File: src/rtl/hazard_unit_8051.sv
// Pipeline interlock for the 8051 core: load-use stalls on ACC, MUL/DIV occupancy of EX, taken-branch flushes.
// Define HAZARD_MULDIV_EN to enable the multi-cycle MUL/DIV interlock (MULDIV state and occupancy counter).
module hazard_unit_8051 #(
  parameter int unsigned MUL_CYCLES = 4,
  parameter int unsigned DIV_CYCLES = 8
) (
  input  logic        clk,
  input  logic        rst,
  input  logic        ID_uses_acc,
  input  logic        ID_ex_acc_write,
  input  logic        ID_ex_mem_read,
  input  logic        EX_muldiv_start,
  input  logic        EX_muldiv_is_div,
  input  logic        EX_branch_taken,
  output logic        stall_if,
  output logic        stall_id,
  output logic        bubble_ex,
  output logic        ex_hold,
  output logic        flush_if_id,
  output logic        busy,
  output logic [1:0]  state,
  output logic [15:0] stall_cycles
);

  // Handshake: there is none; every control is a same-cycle level derived from
  // the registered state and the current inputs, and is consumed by the
  // pipeline-register enables on the next rising edge.

  typedef enum logic [1:0] {
    ST_RUN    = 2'b00,
    ST_UNUSED = 2'b01,
    ST_MULDIV = 2'b10,
    ST_FLUSH  = 2'b11
  } state_t;

  state_t state_q, state_d;
  logic   load_use;

  assign load_use = ID_ex_mem_read & ID_ex_acc_write & ID_uses_acc;
  assign state    = state_q;
  assign busy     = (state_q != ST_RUN);

`ifdef HAZARD_MULDIV_EN
  localparam int unsigned MAX_N = (MUL_CYCLES > DIV_CYCLES) ? MUL_CYCLES : DIV_CYCLES;
  localparam int unsigned CNT_W = $clog2(MAX_N);
  // The start cycle and the final counter==0 cycle both count toward N.
  localparam logic [CNT_W-1:0] MUL_LOAD = CNT_W'(MUL_CYCLES - 2);
  localparam logic [CNT_W-1:0] DIV_LOAD = CNT_W'(DIV_CYCLES - 2);

  logic [CNT_W-1:0] cnt_q, cnt_d;
`else
  logic unused_muldiv;
  assign unused_muldiv = ^{EX_muldiv_start, EX_muldiv_is_div, 32'(MUL_CYCLES), 32'(DIV_CYCLES)};
`endif

  always_comb begin
    state_d     = ST_RUN;
    stall_if    = 1'b0;
    stall_id    = 1'b0;
    bubble_ex   = 1'b0;
    ex_hold     = 1'b0;
    flush_if_id = 1'b0;
`ifdef HAZARD_MULDIV_EN
    cnt_d       = cnt_q;
`endif
    case (state_q)
`ifdef HAZARD_MULDIV_EN
      ST_MULDIV: begin
        // Branch and load-use are masked while EX is occupied.
        stall_if = 1'b1;
        stall_id = 1'b1;
        ex_hold  = 1'b1;
        if (cnt_q == '0) begin
          state_d = ST_RUN;
        end else begin
          state_d = ST_MULDIV;
          cnt_d   = cnt_q - 1'b1;
        end
      end
`endif
      ST_FLUSH: begin
        // ID holds the NOP just inserted, so load-use cannot fire here.
        flush_if_id = 1'b1;
        state_d     = ST_RUN;
      end
      default: begin
        // RUN, the unused encoding, and MULDIV when the feature is compiled out.
        if (EX_branch_taken) begin
          flush_if_id = 1'b1;
          bubble_ex   = 1'b1;
          state_d     = ST_FLUSH;
        end
`ifdef HAZARD_MULDIV_EN
        else if (EX_muldiv_start) begin
          stall_if = 1'b1;
          stall_id = 1'b1;
          ex_hold  = 1'b1;
          cnt_d    = EX_muldiv_is_div ? DIV_LOAD : MUL_LOAD;
          state_d  = ST_MULDIV;
        end
`endif
        else if (load_use) begin
          stall_if  = 1'b1;
          stall_id  = 1'b1;
          bubble_ex = 1'b1;
        end
      end
    endcase
  end

  always_ff @(posedge clk or posedge rst) begin
    if (rst) begin
      state_q      <= ST_RUN;
      stall_cycles <= 16'h0000;
`ifdef HAZARD_MULDIV_EN
      cnt_q        <= '0;
`endif
    end else begin
      state_q <= state_d;
`ifdef HAZARD_MULDIV_EN
      cnt_q   <= cnt_d;
`endif
      if (stall_if && (stall_cycles != 16'hFFFF)) begin
        stall_cycles <= stall_cycles + 16'd1;
      end
    end
  end

endmodule

File: config.mk
export PLATFORM = ihp-sg13g2
export DESIGN_NAME = hazard_unit_8051
export DESIGN_NICKNAME = d
export VERILOG_FILES = /design/src/rtl/hazard_unit_8051.sv
export SDC_FILE = /design/constraint.sdc
export NUM_CORES = 1
export LEC_CHECK = 0
export BUFFER_PORTS_ARGS = -buffer_cell sg13g2_buf_2
export CAP_MARGIN = 20
export CORE_AREA = 18 18 81 84
export CTS_BUF_LIST = sg13g2_buf_2
export DETAILED_ROUTE_END_ITERATION = 16
export DIE_AREA = 0 0 99 102
export HOLD_SLACK_MARGIN = 0.03
export PLACE_DENSITY = 0.77
export SLEW_MARGIN = 30
export SYNTH_ARGS = -nofsm -noshare
export SYNTH_HDL_FRONTEND = slang
export SYNTH_SLANG_ARGS = --single-unit
File: constraint.sdc
create_clock -name clk -period 1.05 [get_ports clk]
set_input_delay 0.21 -clock clk [delete_from_list [all_inputs] [get_ports clk]]
set_output_delay 0.21 -clock clk [all_outputs]
set_load 0.01 [all_outputs]
File: ihp-sg13g2_excerpts/config.mk
# Some lines of ihp-sg13g2/config.mk
# A value set with ?= is a default, which the design's own settings replace.
export DONT_USE_CELLS += \
sg13g2_lgcp_1 \
sg13g2_sighold \
sg13g2_slgcp_1 \
sg13g2_dfrbp_2
export CORE_MARGIN ?= 17.5
export PLACE_DENSITY ?= 0.65
export MIN_ROUTING_LAYER    ?= Metal2
export MAX_ROUTING_LAYER    ?= Metal5
File: ihp-sg13g2_excerpts/tech.lef
# Some lines of ihp-sg13g2/lef/sg13g2_tech.lef
LAYER Metal1
  TYPE ROUTING ;
  DIRECTION HORIZONTAL ;
  PITCH 0.42 ;
  WIDTH 0.16 ;
END Metal1
LAYER Metal2
  TYPE ROUTING ;
  DIRECTION VERTICAL ;
  PITCH 0.48 ;
  WIDTH 0.20 ;
END Metal2
LAYER Metal3
  TYPE ROUTING ;
  DIRECTION HORIZONTAL ;
  PITCH 0.42 ;
  WIDTH 0.20 ;
END Metal3
LAYER Metal4
  TYPE ROUTING ;
  DIRECTION VERTICAL ;
  PITCH 0.48 ;
  WIDTH 0.20 ;
END Metal4
LAYER Metal5
  TYPE ROUTING ;
  DIRECTION HORIZONTAL ;
  PITCH 0.42 ;
  WIDTH 0.20 ;
END Metal5
# Some lines of ihp-sg13g2/lef/sg13g2_stdcell.lef
SITE CoreSite
  CLASS CORE ;
  SIZE 0.48 BY 3.78 ;
END CoreSite
File: ihp-sg13g2_excerpts/setRC.tcl
# Some lines of ihp-sg13g2/setRC.tcl
# Resistance in kohm and capacitance in pF, per um of wire. Final timing uses extracted values instead.
set_layer_rc -layer Metal2 -resistance 2.53519E-03 -capacitance 1.69121E-04
set_layer_rc -layer Metal3 -resistance 1.54329E-03 -capacitance 1.82832E-04
set_layer_rc -layer Metal4 -resistance 6.31424E-04 -capacitance 1.66454E-04
set_layer_rc -layer Metal5 -resistance 6.84051E-04 -capacitance 8.57431E-05
set_wire_rc -signal -resistance 2.07259E-03 -capacitance 1.73072E-04
set_wire_rc -clock -resistance 2.48603E-03 -capacitance 1.44812E-04
File: ihp-sg13g2_excerpts/cells.lib
/* Excerpt of the cell library that the flow read, with its values unchanged. It holds, for a
   selection of cell families, the type with the most total area after synthesis of the first run.
   Some cells of the worst setup path after layout of the first run are included. Delay tables are
   given for some arcs of that path. Other cells, attributes and tables are omitted. */
/* ihp-sg13g2/lib/sg13g2_stdcell_typ_1p20V_25C.lib */
library (sg13g2_stdcell_typ_1p20V_25C) {
  delay_model : table_lookup;
  capacitive_load_unit (1,pf);
  leakage_power_unit : "1pW";
  time_unit : "1ns";
  voltage_unit : "1V";
  nom_temperature : 25;
  nom_voltage : 1.2;
  operating_conditions (sg13g2_stdcell_typ_1p20V_25C) {
    process : 1;
    temperature : 25;
    voltage : 1.2;
  }
  lu_table_template (TIMING_DELAY_7x7ds1) {
    variable_1 : input_net_transition;
    variable_2 : total_output_net_capacitance;
  }
  cell (sg13g2_a21oi_1) {
    area : 9.072;
    cell_leakage_power : 114.477;
    pin (Y) {
      direction : "output";
      function : "!((A1*A2)+B1)";
      max_capacitance : 0.3;
    }
    pin (A1) {
      direction : "input";
      capacitance : 0.00301392;
      rise_capacitance : 0.00298592;
      fall_capacitance : 0.00304192;
    }
    pin (A2) {
      direction : "input";
      capacitance : 0.00304949;
      rise_capacitance : 0.00309582;
      fall_capacitance : 0.00300316;
    }
    pin (B1) {
      direction : "input";
      capacitance : 0.00287829;
      rise_capacitance : 0.0029488;
      fall_capacitance : 0.00280779;
    }
  }
  cell (sg13g2_dfrbpq_1) {
    area : 48.9888;
    cell_leakage_power : 510.516;
    pin (Q) {
      direction : "output";
      function : "IQ";
      max_capacitance : 0.3;
    }
    pin (CLK) {
      direction : "input";
      capacitance : 0.00276968;
      rise_capacitance : 0.00296935;
      fall_capacitance : 0.00253673;
    }
    pin (D) {
      direction : "input";
      capacitance : 0.00141962;
      rise_capacitance : 0.00140953;
      fall_capacitance : 0.00142972;
    }
    pin (RESET_B) {
      direction : "input";
      capacitance : 0.00508666;
      rise_capacitance : 0.00509659;
      fall_capacitance : 0.00507838;
    }
    ff (IQ,IQN) {
      clear : "RESET_B'";
      clocked_on : "CLK";
      next_state : "D";
    }
  }
  cell (sg13g2_mux2_1) {
    area : 18.144;
    cell_leakage_power : 246.339;
    pin (X) {
      direction : "output";
      function : "(!S*A0)+(S*A1)";
      max_capacitance : 0.3;
    }
    pin (A0) {
      direction : "input";
      capacitance : 0.00278055;
      rise_capacitance : 0.00282301;
      fall_capacitance : 0.00273808;
    }
    pin (A1) {
      direction : "input";
      capacitance : 0.00288461;
      rise_capacitance : 0.0029269;
      fall_capacitance : 0.00284232;
    }
    pin (S) {
      direction : "input";
      capacitance : 0.00505031;
      rise_capacitance : 0.00509659;
      fall_capacitance : 0.00500403;
    }
  }
  cell (sg13g2_nand3_1) {
    area : 9.072;
    cell_leakage_power : 87.1848;
    pin (Y) {
      direction : "output";
      function : "!(A*B*C)";
      max_capacitance : 0.3;
    }
    pin (A) {
      direction : "input";
      capacitance : 0.00287977;
      rise_capacitance : 0.00291574;
      fall_capacitance : 0.0028438;
    }
    pin (B) {
      direction : "input";
      capacitance : 0.00300949;
      rise_capacitance : 0.00311491;
      fall_capacitance : 0.00290407;
    }
    pin (C) {
      direction : "input";
      capacitance : 0.00297917;
      rise_capacitance : 0.00310025;
      fall_capacitance : 0.00285809;
    }
  }
  cell (sg13g2_nand4_1) {
    area : 10.8864;
    pin (Y) {
      direction : "output";
      function : "!(A*B*C*D)";
      max_capacitance : 0.3;
      timing () {
        related_pin : "D";
        timing_sense : negative_unate;
        timing_type : combinational;
        cell_fall (TIMING_DELAY_7x7ds1) {
          index_1 ("0.0186, 0.0966, 0.174, 0.3294, 0.6408, 1.263, 2.5074");
          index_2 ("0.001, 0.0234, 0.039, 0.0648, 0.108, 0.18, 0.3");
          values ( \
            "0.0829563, 0.26089, 0.383439, 0.585524, 0.924268, 1.4886, 2.429", \
            "0.108794, 0.289985, 0.412895, 0.615797, 0.954387, 1.51909, 2.45905", \
            "0.1265, 0.313436, 0.436884, 0.639755, 0.978807, 1.54337, 2.48389", \
            "0.15249, 0.354015, 0.480567, 0.684932, 1.02435, 1.58912, 2.53059", \
            "0.187634, 0.422377, 0.557601, 0.77073, 1.11463, 1.68012, 2.62139", \
            "0.228723, 0.531543, 0.685669, 0.918641, 1.28188, 1.86062, 2.80524", \
            "0.284925, 0.693449, 0.885356, 1.15815, 1.56272, 2.18255, 3.1595" \
          );
        }
      }
    }
    pin (A) {
      direction : "input";
      capacitance : 0.00287103;
      rise_capacitance : 0.00290247;
      fall_capacitance : 0.00283958;
    }
    pin (B) {
      direction : "input";
      capacitance : 0.00301034;
      rise_capacitance : 0.00310698;
      fall_capacitance : 0.00291369;
    }
    pin (C) {
      direction : "input";
      capacitance : 0.00302907;
      rise_capacitance : 0.00313842;
      fall_capacitance : 0.00291972;
    }
    pin (D) {
      direction : "input";
      capacitance : 0.00299934;
      rise_capacitance : 0.00312127;
      fall_capacitance : 0.00287742;
    }
  }
  cell (sg13g2_or4_1) {
    area : 14.5152;
    pin (X) {
      direction : "output";
      function : "(A+B+C+D)";
      max_capacitance : 0.3;
      timing () {
        related_pin : "D";
        timing_sense : positive_unate;
        timing_type : combinational;
        cell_fall (TIMING_DELAY_7x7ds1) {
          index_1 ("0.0186, 0.0966, 0.174, 0.3294, 0.6408, 1.263, 2.5074");
          index_2 ("0.001, 0.0234, 0.039, 0.0648, 0.108, 0.18, 0.3");
          values ( \
            "0.140717, 0.227439, 0.269335, 0.331066, 0.429531, 0.590212, 0.856676", \
            "0.166576, 0.253652, 0.295168, 0.357419, 0.455544, 0.61642, 0.883114", \
            "0.190548, 0.278023, 0.319844, 0.382225, 0.48088, 0.641735, 0.908405", \
            "0.228767, 0.317814, 0.359922, 0.422907, 0.522306, 0.683671, 0.950641", \
            "0.28448, 0.377771, 0.420189, 0.482628, 0.582711, 0.744735, 1.0125", \
            "0.356484, 0.462667, 0.506908, 0.571073, 0.669032, 0.830473, 1.09893", \
            "0.458188, 0.582065, 0.629707, 0.696459, 0.79715, 0.960207, 1.22607" \
          );
        }
      }
    }
    pin (A) {
      direction : "input";
      capacitance : 0.00258785;
      rise_capacitance : 0.00260102;
      fall_capacitance : 0.00257468;
    }
    pin (B) {
      direction : "input";
      capacitance : 0.00249715;
      rise_capacitance : 0.00253225;
      fall_capacitance : 0.00246206;
    }
    pin (C) {
      direction : "input";
      capacitance : 0.00246439;
      rise_capacitance : 0.00251537;
      fall_capacitance : 0.00241342;
    }
    pin (D) {
      direction : "input";
      capacitance : 0.00238229;
      rise_capacitance : 0.00248657;
      fall_capacitance : 0.00227801;
    }
  }
}
Word-level counts from Yosys, hierarchy flattened
Cells that the tools add are included.

word-level totals
  output and inout bits = 24
  input bits = 8
  word-level logic and storage cells = 18
  bits in registers = 18

operators by class
  muxes and demuxes = 9
  bitwise logic cells = 2
  reductions and logical operators = 2
  equality and inequality tests = 2
  $add $sub $neg = 1

operator list
  operator               number
  $add 16x1->16 const B  1
  $ne 16x16->1 const B   1
  $mux 1                 7
  $mux 2                 2
  $and 1x1->1            2
  $eq 2x2->1 const B     1
  $reduce_bool 2->1      1
  $logic_and 1x1->1      1

Logic depth before layout (Yosys ltp)
Gate-level depths: netlist of the first run.

  word-level depth = 6
  depth in mapped cells = 6
  depth with buffers taken out = 5

Worst setup path after synthesis of the first run
OpenSTA, ideal clock, no wires.

  path kind = reg-to-reg
  start point = register state_q[0] (netlist: state[0])
  end point = register stall_cycles[11]
  setup time = 0.122 ns
  data required time = 0.928 ns
  data arrival time = 0.999 ns
  clock period less this slack = 1.121 ns
  cell stages (with the launch flop) = 7
  path buffers = 1
  slack = -0.071 ns
  cells stage by stage = dfrbpq_1 nor2_1 inv_2 or4_1 buf_4 nor3_1 mux2_1

on the way
  word-level cells in the longest chain between the ends = 3

RTL lines
  item                      line  RTL
  start: declaration        36    state_t state_q, state_d;
  start signal: assignment  119   state_q <= state_d;
  $eq 2x2->1                66    case (state_q)
  $mux 1                    66
  $logic_and 1x1->1         123   if (stall_if && (stall_cycles != 16'hFFFF)) begin
  end signal: assignment    124   stall_cycles <= stall_cycles + 16'd1;
  end: declaration          22    output logic [15:0] stall_cycles

No other way between the ends.
A chain may end at the register's enable or synchronous reset.

Final worst setup path of the first run
  start point = register stall_cycles[0]
  end point = register stall_cycles[14]

on the way
  word-level cells in the longest chain between the ends = 2
  elaborated cells on any way between the ends = 3
  those cells by class = add/sub: 1; eq/ne: 1; reduce/logical: 1

RTL lines
  item
  parallel branches: the longest is 2 deep, another holds $add 16x1->16

Several ways; the timed one is not identified.

Cells and area after synthesis of the first run, for the excerpt's cell types
cells by type
  library cell                   number  total area (um^2)
  dfrbpq_1                       17      832.8
  a21oi_1                        9       81.6
  mux2_1                         4       72.6
  nand3_1                        7       63.5
  nand4_1                        3       32.7
  or4_1                          1       14.5
  types not in the excerpt (19)  56      537.1
  all cells                      97      1634.8

Slew, load and delay along the final worst setup path of the first run
With extracted wires. A load is pins plus wire; the timer also models wire resistance, so a delay can differ from the table's value at that load.

start of the path
  path kind = reg-to-reg
  launch clock arrival = 0.1853 ns

arcs
  library cell  pins      edge in and out  wire delay to the input (ns)  input transition (ns)  fanout  load capacitance (pF)  cell delay (ns)
  dfrbpq_2      CLK to Q  rise to rise     0.0000                        0.0513                 2       0.0097                 0.1968
  nand4_1       D to Y    rise to fall     0.0001                        0.0342                 2       0.0072                 0.1374
  or4_1         D to X    fall to fall     0.0001                        0.1145                 1       0.0062                 0.1922
  buf_4         A to X    fall to fall     0.0001                        0.0508                 7       0.0390                 0.1040
  nor3_2        C to Y    fall to rise     0.0005                        0.0438                 3       0.0188                 0.1351
  mux2_1        S to X    rise to fall     0.0004                        0.1493                 1       0.0028                 0.1918

at the end point
  data arrival time = 1.1438 ns
  data required time = 1.1260 ns
  slack = -0.0178 ns

==> results of run 1 <==
per-layer routing:
metal	up-vias	global-route usage, %	wire [microns]
Metal5	-	0	0
Metal4	0	0.0940	72
Metal1	463	-	-
Metal2	376	12.7	1880
Metal3	20	7.84	1510
layout make-up:
| class | instances | share of cell area, % |
|---|---|---|
| sequential | 17 | 38.7 |
| clock buffer | 5 | 2.10 |
| timing repair buffer | 58 | 22.4 |
| inverter | 7 | 1.85 |
| tie | 1 | 0.336 |
| clock inverter | 3 | 0.756 |
| multi-input combinational | 67 | 33.8 |
cell usage after synthesis, drive strengths merged:
library cell,number
and3,2
tielo,1
nor3,5
xor2,2
nand3,7
a21oi,9
nand4,3
o21ai,1
xnor2,3
nor2,8
and2,3
and4,2
nand2b,6
nor4,3
inv,7
buf,5
or4,1
dfrbpq,17
nand2,7
mux2,4
a21o,1
worst max-delay path: cells and delay by family (launching register included):
kind	cells	cell delay [ns]
DFF	1	0.20
muxes	1	0.19
buffers and inverters	1	0.10
and+or+nand+nor	3	0.47
power by group:
part           switching (W)  internal [W]  total, W
Combinational       0.000108     0.0000910  0.000199
Clock               0.000148      0.000103  0.000251
Sequential         0.0000215      0.000943  0.000964
Total               0.000277       0.00114   0.00141
logic make-up after synthesis:
| logic type | Yosys count | share of synthesized area, % |
|---|---|---|
| AO/OA/AOI/OAI | 11 | 6.33 |
| flip-flops | 17 | 50.9 |
| other | 1 | 0.444 |
| buffers and inverters | 12 | 5.11 |
| AND/OR/NAND/NOR | 47 | 28.3 |
| XOR/XNOR | 5 | 4.44 |
| multiplexers | 4 | 4.44 |
registers in the layout (all words and copies together) (netlist names):
register      cells
stall_cycles     16
state             1
stage by stage:
stage | TNS (ns) | cells | cell area, sq um
6_report | -0.0242 | 158 | 2160
4_1_cts | -0.0366 | 157 | 2130
5_1_grt | -0.412 | 158 | 2160
3_3_place_gp | -0.245 | 149 | 2070
2_1_floorplan | -0.0952 | 97 | 1640
3_5_place_dp | -0.616 | 149 | 2070
worst paths after layout:
kind                       slack (ns)  cells past startpoint                            to
min in group clk                 0.25                      4            state[0]$_DFF_PP0_
max reg2reg                     -0.02                      5  stall_cycles[14]$_DFFE_PP0P_
min                              0.24                      2   stall_cycles[7]$_DFFE_PP0P_
max in group asynchronous        0.52                      3            state[0]$_DFF_PP0_
min reg2reg                      0.30                      1  stall_cycles[10]$_DFFE_PP0P_
max                             -0.02                      5  stall_cycles[14]$_DFFE_PP0P_
timing repair:
item / 4_1_cts / 5_1_grt
hold buffers: 0 / 0
pin swaps: 0 / 5
setup buffers: 0 / 1
setup endpoints to repair: 5 / 14
gates resized for setup: 1 / 6
==> impl_metrics.json, run 1 <==
{
  "leakage_nw": 122,
  "antennaDiodeCount": 0,
  "io_pins": 32,
  "clk_pin_slew_worst_paths_ns": 0.05,
  "relSlewSlack_pct": 89.0,
  "crit_chain": "nand4_1, or4_1, buf_4, nor3_2, mux2_1",
  "synth_area_sq_um": 1630,
  "fmax_mhz": 937,
  "cts-htree-levels": 2,
  "drive_above_1_share_pct": 29.7,
  "tritoncts": "built",
  "syn_inst": 97,
  "die-area_sq_um": 10100,
  "r2r_start": "stall_cycles[0]$_DFFE_PP0P_",
  "finalSetupViolCount": 2,
  "yosysSeqAreaShare_pct": 50.9,
  "seqCellArea_sq_um": 836,
  "synth_fp_nets": 105,
  "setup_slack_ns": -0.0177,
  "rsz0062_at_grt": "true",
  "ys_types": 25,
  "worst_hold_slack_ns": 0.241,
  "start_util_pct": 40.8,
  "finalCritPeriodShare_pct": 102,
  "tapCellCount": 0,
  "power_w": 0.00141,
  "vdd_drop_max_mv": 2.39,
  "yosys.area.top_type": "dfrbpq_1",
  "hp-class": "in2async",
  "crit_required_ns": 1.13,
  "die_x_microns": 99,
  "drt-total-wl_microns": 3460,
  "drc": 0,
  "clock_skew_ns": 0.00648,
  "start_kind": "flip-flop",
  "powerDensity_nw_per_um2": 655,
  "multiInputGateArea_sq_um": 731,
  "violations": "negative setup slack",
  "portBuffers": 28,
  "die_h_microns": 102,
  "worst_path_max_delay_cell": "dfrbpq_2",
  "gp_congestion": 0.475,
  "yosys_warnings": 1,
  "drv_fanout": 0,
  "grtUsageTotal_pct": 5.04,
  "clock_latency_ns": 0.19,
  "drtPass1Iterations": 4,
  "detail_route.wl_per_cell_microns": 21.9,
  "worst_pin_slew_ns": 0.276,
  "nets": 165,
  "final_util_pct": 53.9,
  "clock-root-buffer": "buf_2",
  "ys_seq_elements": 17,
  "path_class": "reg2reg",
  "grt_pass1_vias": 877,
  "rows": 17,
  "antenna_found_initial": 0,
  "outcome": "finished with violations",
  "overflow": 0,
  "core_area_sq_um": 4010,
  "syn_area_per_cell_sq_um": 16.9,
  "cts_buffer_depth": 2,
  "n_fill_cell": 252,
  "arrival_ns": 1.14,
  "end_kind": "flip-flop",
  "cts_sinks": 17,
  "dp_hpwl_microns": 2820,
  "cts_buffers": 5,
  "grt_max_degree": 9,
  "vias": 859,
  "synth_top_area_share_pct": 50.9,
  "mostFrequentLayoutCells": "buf_2 (36), buf_1 (26), dfrbpq_1 (15)",
  "vias_per_cell": 5.44,
  "synthTopCellsByArea": "dfrbpq_1 (51%), a21oi_1 (5.0%), mux2_1 (4.4%)",
  "worstSetupStartpoint": "stall_cycles[0]$_DFFE_PP0P_",
  "place_ws_ns": -0.102,
  "final_common_cell": "buf_2",
  "drv_slew": 0,
  "drt_iter0_markers": 57,
  "cp_max_fo": 7,
  "ant_nets": 0,
  "syn_to_final_growth_pct": 32.2,
  "grt_pass1_wl_microns": 5480,
  "drv_cap": 0,
  "hold_viol": 0,
  "fin_crit_ns": 1.07,
  "slowest_delay_ns": 0.20
}
Power figures use the tool's default switching activity.
==> run 2, diff against run 1 <==
- ABC_AREA: unset -> 1
- PLACE_DENSITY: 0.77 -> 0.74
==> impl_metrics.json, run 2 <==
{
  "outcome": "finished with violations",
  "violations": "negative setup slack",
  "drive_above_1_share_pct": 35.0,
  "drv_cap": 0,
  "p_sw_w": 0.000450,
  "finalSetupViolCount": 18,
  "syn_area_per_cell_sq_um": 16.5,
  "die_h_microns": 102,
  "synth.most_common_cell": "dfrbpq_1",
  "gp_congestion": 0.491,
  "p_clk_share_pct": 13.9,
  "cts-htree-levels": 2,
  "leakage_nw": 127,
  "antenna_found_initial": 0,
  "synth_top_area_share_pct": 53.7,
  "syn_inst": 94,
  "tritoncts": "built",
  "final_util_pct": 54.3,
  "cp_max_fo": 4,
  "antennaDiodeCount": 0,
  "tapCellCount": 0,
  "grt_pass1_vias": 878,
  "ys_types": 23,
  "grtUsageTotal_pct": 5.16,
  "path_buf_inv": 0,
  "synth_fp_nets": 102,
  "yosys_warnings": 1,
  "cp_top_family": "simple AND/OR/NAND/NOR gates",
  "core_area_sq_um": 4010,
  "finalCritPeriodShare_pct": 124,
  "slowest_delay_ns": 0.20,
  "end_kind": "flip-flop",
  "drt_iter0_markers": 36,
  "ant_nets": 0,
  "fin_crit_ns": 1.30,
  "cts-hold-fix-buffers": 0,
  "internal_power_w": 0.00139,
  "place_inst": 145,
  "ys_seq_elements": 17,
  "rows": 17,
  "hp-class": "in2reg",
  "crit_chain": "nand2_2, nor3_2, nand4_1, nor3_2, nand3_1, nor3_2, nand3_1, nor3_1, nor2b_1",
  "cts_buffer_depth": 2,
  "vdd_drop_max_mv": 4.35,
  "vias": 817,
  "tns_ns": -3.49,
  "portBuffers": 28,
  "detail_route.wl_per_cell_microns": 20.1,
  "fmax_mhz": 771,
  "start_util_pct": 38.6,
  "drv_slew": 0,
  "clock_latency_ns": 0.20,
  "grt_max_degree": 9,
  "worst_hold_slack_ns": 0.193,
  "crit_required_ns": 1.14,
  "io_pins": 32,
  "die_x_microns": 99,
  "synth_area_sq_um": 1550,
  "yosys.area.top_type": "dfrbpq_1",
  "path_class": "reg2reg",
  "power_frac_comb_pct": 25.5,
  "switching_share_pct": 24.5,
  "clock_skew_ns": 0.00196,
  "drv_fanout": 0,
  "setup_slack_ns": -0.247,
  "overflow": 0,
  "arrival_ns": 1.38,
  "dp_hpwl_microns": 2540,
  "clock-root-buffer": "buf_2",
  "powerDensity_nw_per_um2": 844,
  "worst_pin_slew_ns": 0.167,
  "synthFlopType": "dfrbpq_1",
  "yosysSeqAreaShare_pct": 53.7,
  "die-area_sq_um": 10100,
  "final_common_cell": "buf_2",
  "synthTopCellsByArea": "dfrbpq_1 (54%), xnor2_1 (6.6%), nand3_1 (4.1%)",
  "rsz0062_at_grt": "true",
  "syn_to_final_growth_pct": 40.6,
  "mostFrequentLayoutCells": "buf_2 (34), buf_1 (33), dfrbpq_1 (12)",
  "largest_reg_flops": 16,
  "start_kind": "flip-flop",
  "place_ws_ns": -0.259,
  "instances_no_fill": 163,
  "regMostFlops": "stall_cycles",
  "pwr-share-seq_pct": 60.5,
  "drc": 0,
  "nets": 170,
  "n_fill_cell": 228,
  "cpMostUsedCell": "nor3_2",
  "grt_pass1_wl_microns": 5470,
  "hold_viol": 0,
  "vias_per_cell": 5.01,
  "relSlewSlack_pct": 93.4,
  "cts_sinks": 17,
  "synth_commonest_cells": "dfrbpq_1 (17), inv_1 (11)",
  "drtPass1Iterations": 4,
  "clk_pin_slew_worst_paths_ns": 0.06,
  "drt-total-wl_microns": 3280,
  "cts_buffers": 5,
  "worst_path_max_delay_cell": "dfrbpq_2"
}
[run 2: metal layers]
layer / wire [microns] / GRT usage (%) / part of all wire (%) / vias up
Metal2: 2030 / 14.4 / 62 / 360
Metal5: 0 / 0 / 0 / -
Metal4: 39 / 0 / 1.2 / 0
Metal1: - / - / - / 451
Metal3: 1210 / 7.02 / 37 / 6
[run 2: cell families after synthesis]
family | synth area share, %
AOI/OAI and AO/OA | 6.44
xor gates and xnor gates | 7.49
buffers and inverters | 7.14
DFF | 53.7
other | 0.468
and+or+nand+nor | 24.7
[run 2: worst paths after layout]
| path | end | startpoint | cells past startpoint | slack, ns |
|---|---|---|---|---|
| worst max-delay path | stall_cycles[14]$_DFFE_PP0P_ | stall_cycles[1]$_DFFE_PP0P_ | 9 | -0.25 |
| worst min-delay path | state[0]$_DFF_PP0_ | EX_branch_taken | 3 | 0.19 |
| worst max register to register | stall_cycles[14]$_DFFE_PP0P_ | stall_cycles[1]$_DFFE_PP0P_ | 9 | -0.25 |
| worst min register to register | stall_cycles[15]$_DFFE_PP0P_ | stall_cycles[15]$_DFFE_PP0P_ | 2 | 0.31 |
| max in group asynchronous | stall_cycles[7]$_DFFE_PP0P_ | rst | 3 | 0.50 |
| min in group asynchronous | stall_cycles[9]$_DFFE_PP0P_ | rst | 2 | 0.34 |
[run 2: what timing repair did]
| action | in CTS | in global routing |
|---|---|---|
| setup endpoints to repair | 18 | 19 |
| setup buffers | 10 | 4 |
| gates resized for setup | 8 | 3 |
| pin swaps | 1 | 1 |
[run 2: final cells by class]
cell class              count  area, sq um  share of cell area, %
clock buffers               5         45.4                   2.08
clock inverters             3         16.3                  0.749
inverters                  12         72.6                   3.33
multi-input cells          59          617                   28.3
flip-flops and latches     17          842                   38.6
tie cells                   1         7.26                  0.333
repair buffers             66          579                   26.6
[run 2: worst min-delay path, cell delays in order]
cell and delay (ns):
buf_2 0.06, inv_1 0.05, nor2_2 0.04
[run 2: per-stage QoR]
step,total power (W),area [sq um]
finish,0.00184,2180
global route,0.00195,2180
CTS,0.00185,2170
detailed placement,0.00158,2000
global placement,0.00156,2000
floorplan,0.00134,1570
[run 2: power by group through the flow]
stage	combinational [W]	clock [W]	sequential, W
3_3_place_gp	0.000447	0	0.00111
6_report	0.000469	0.000256	0.00111
3_5_place_dp	0.000460	0	0.00112
5_1_grt	0.000527	0.000300	0.00112
4_1_cts	0.000477	0.000264	0.00111
2_1_floorplan	0.000176	0	0.00116
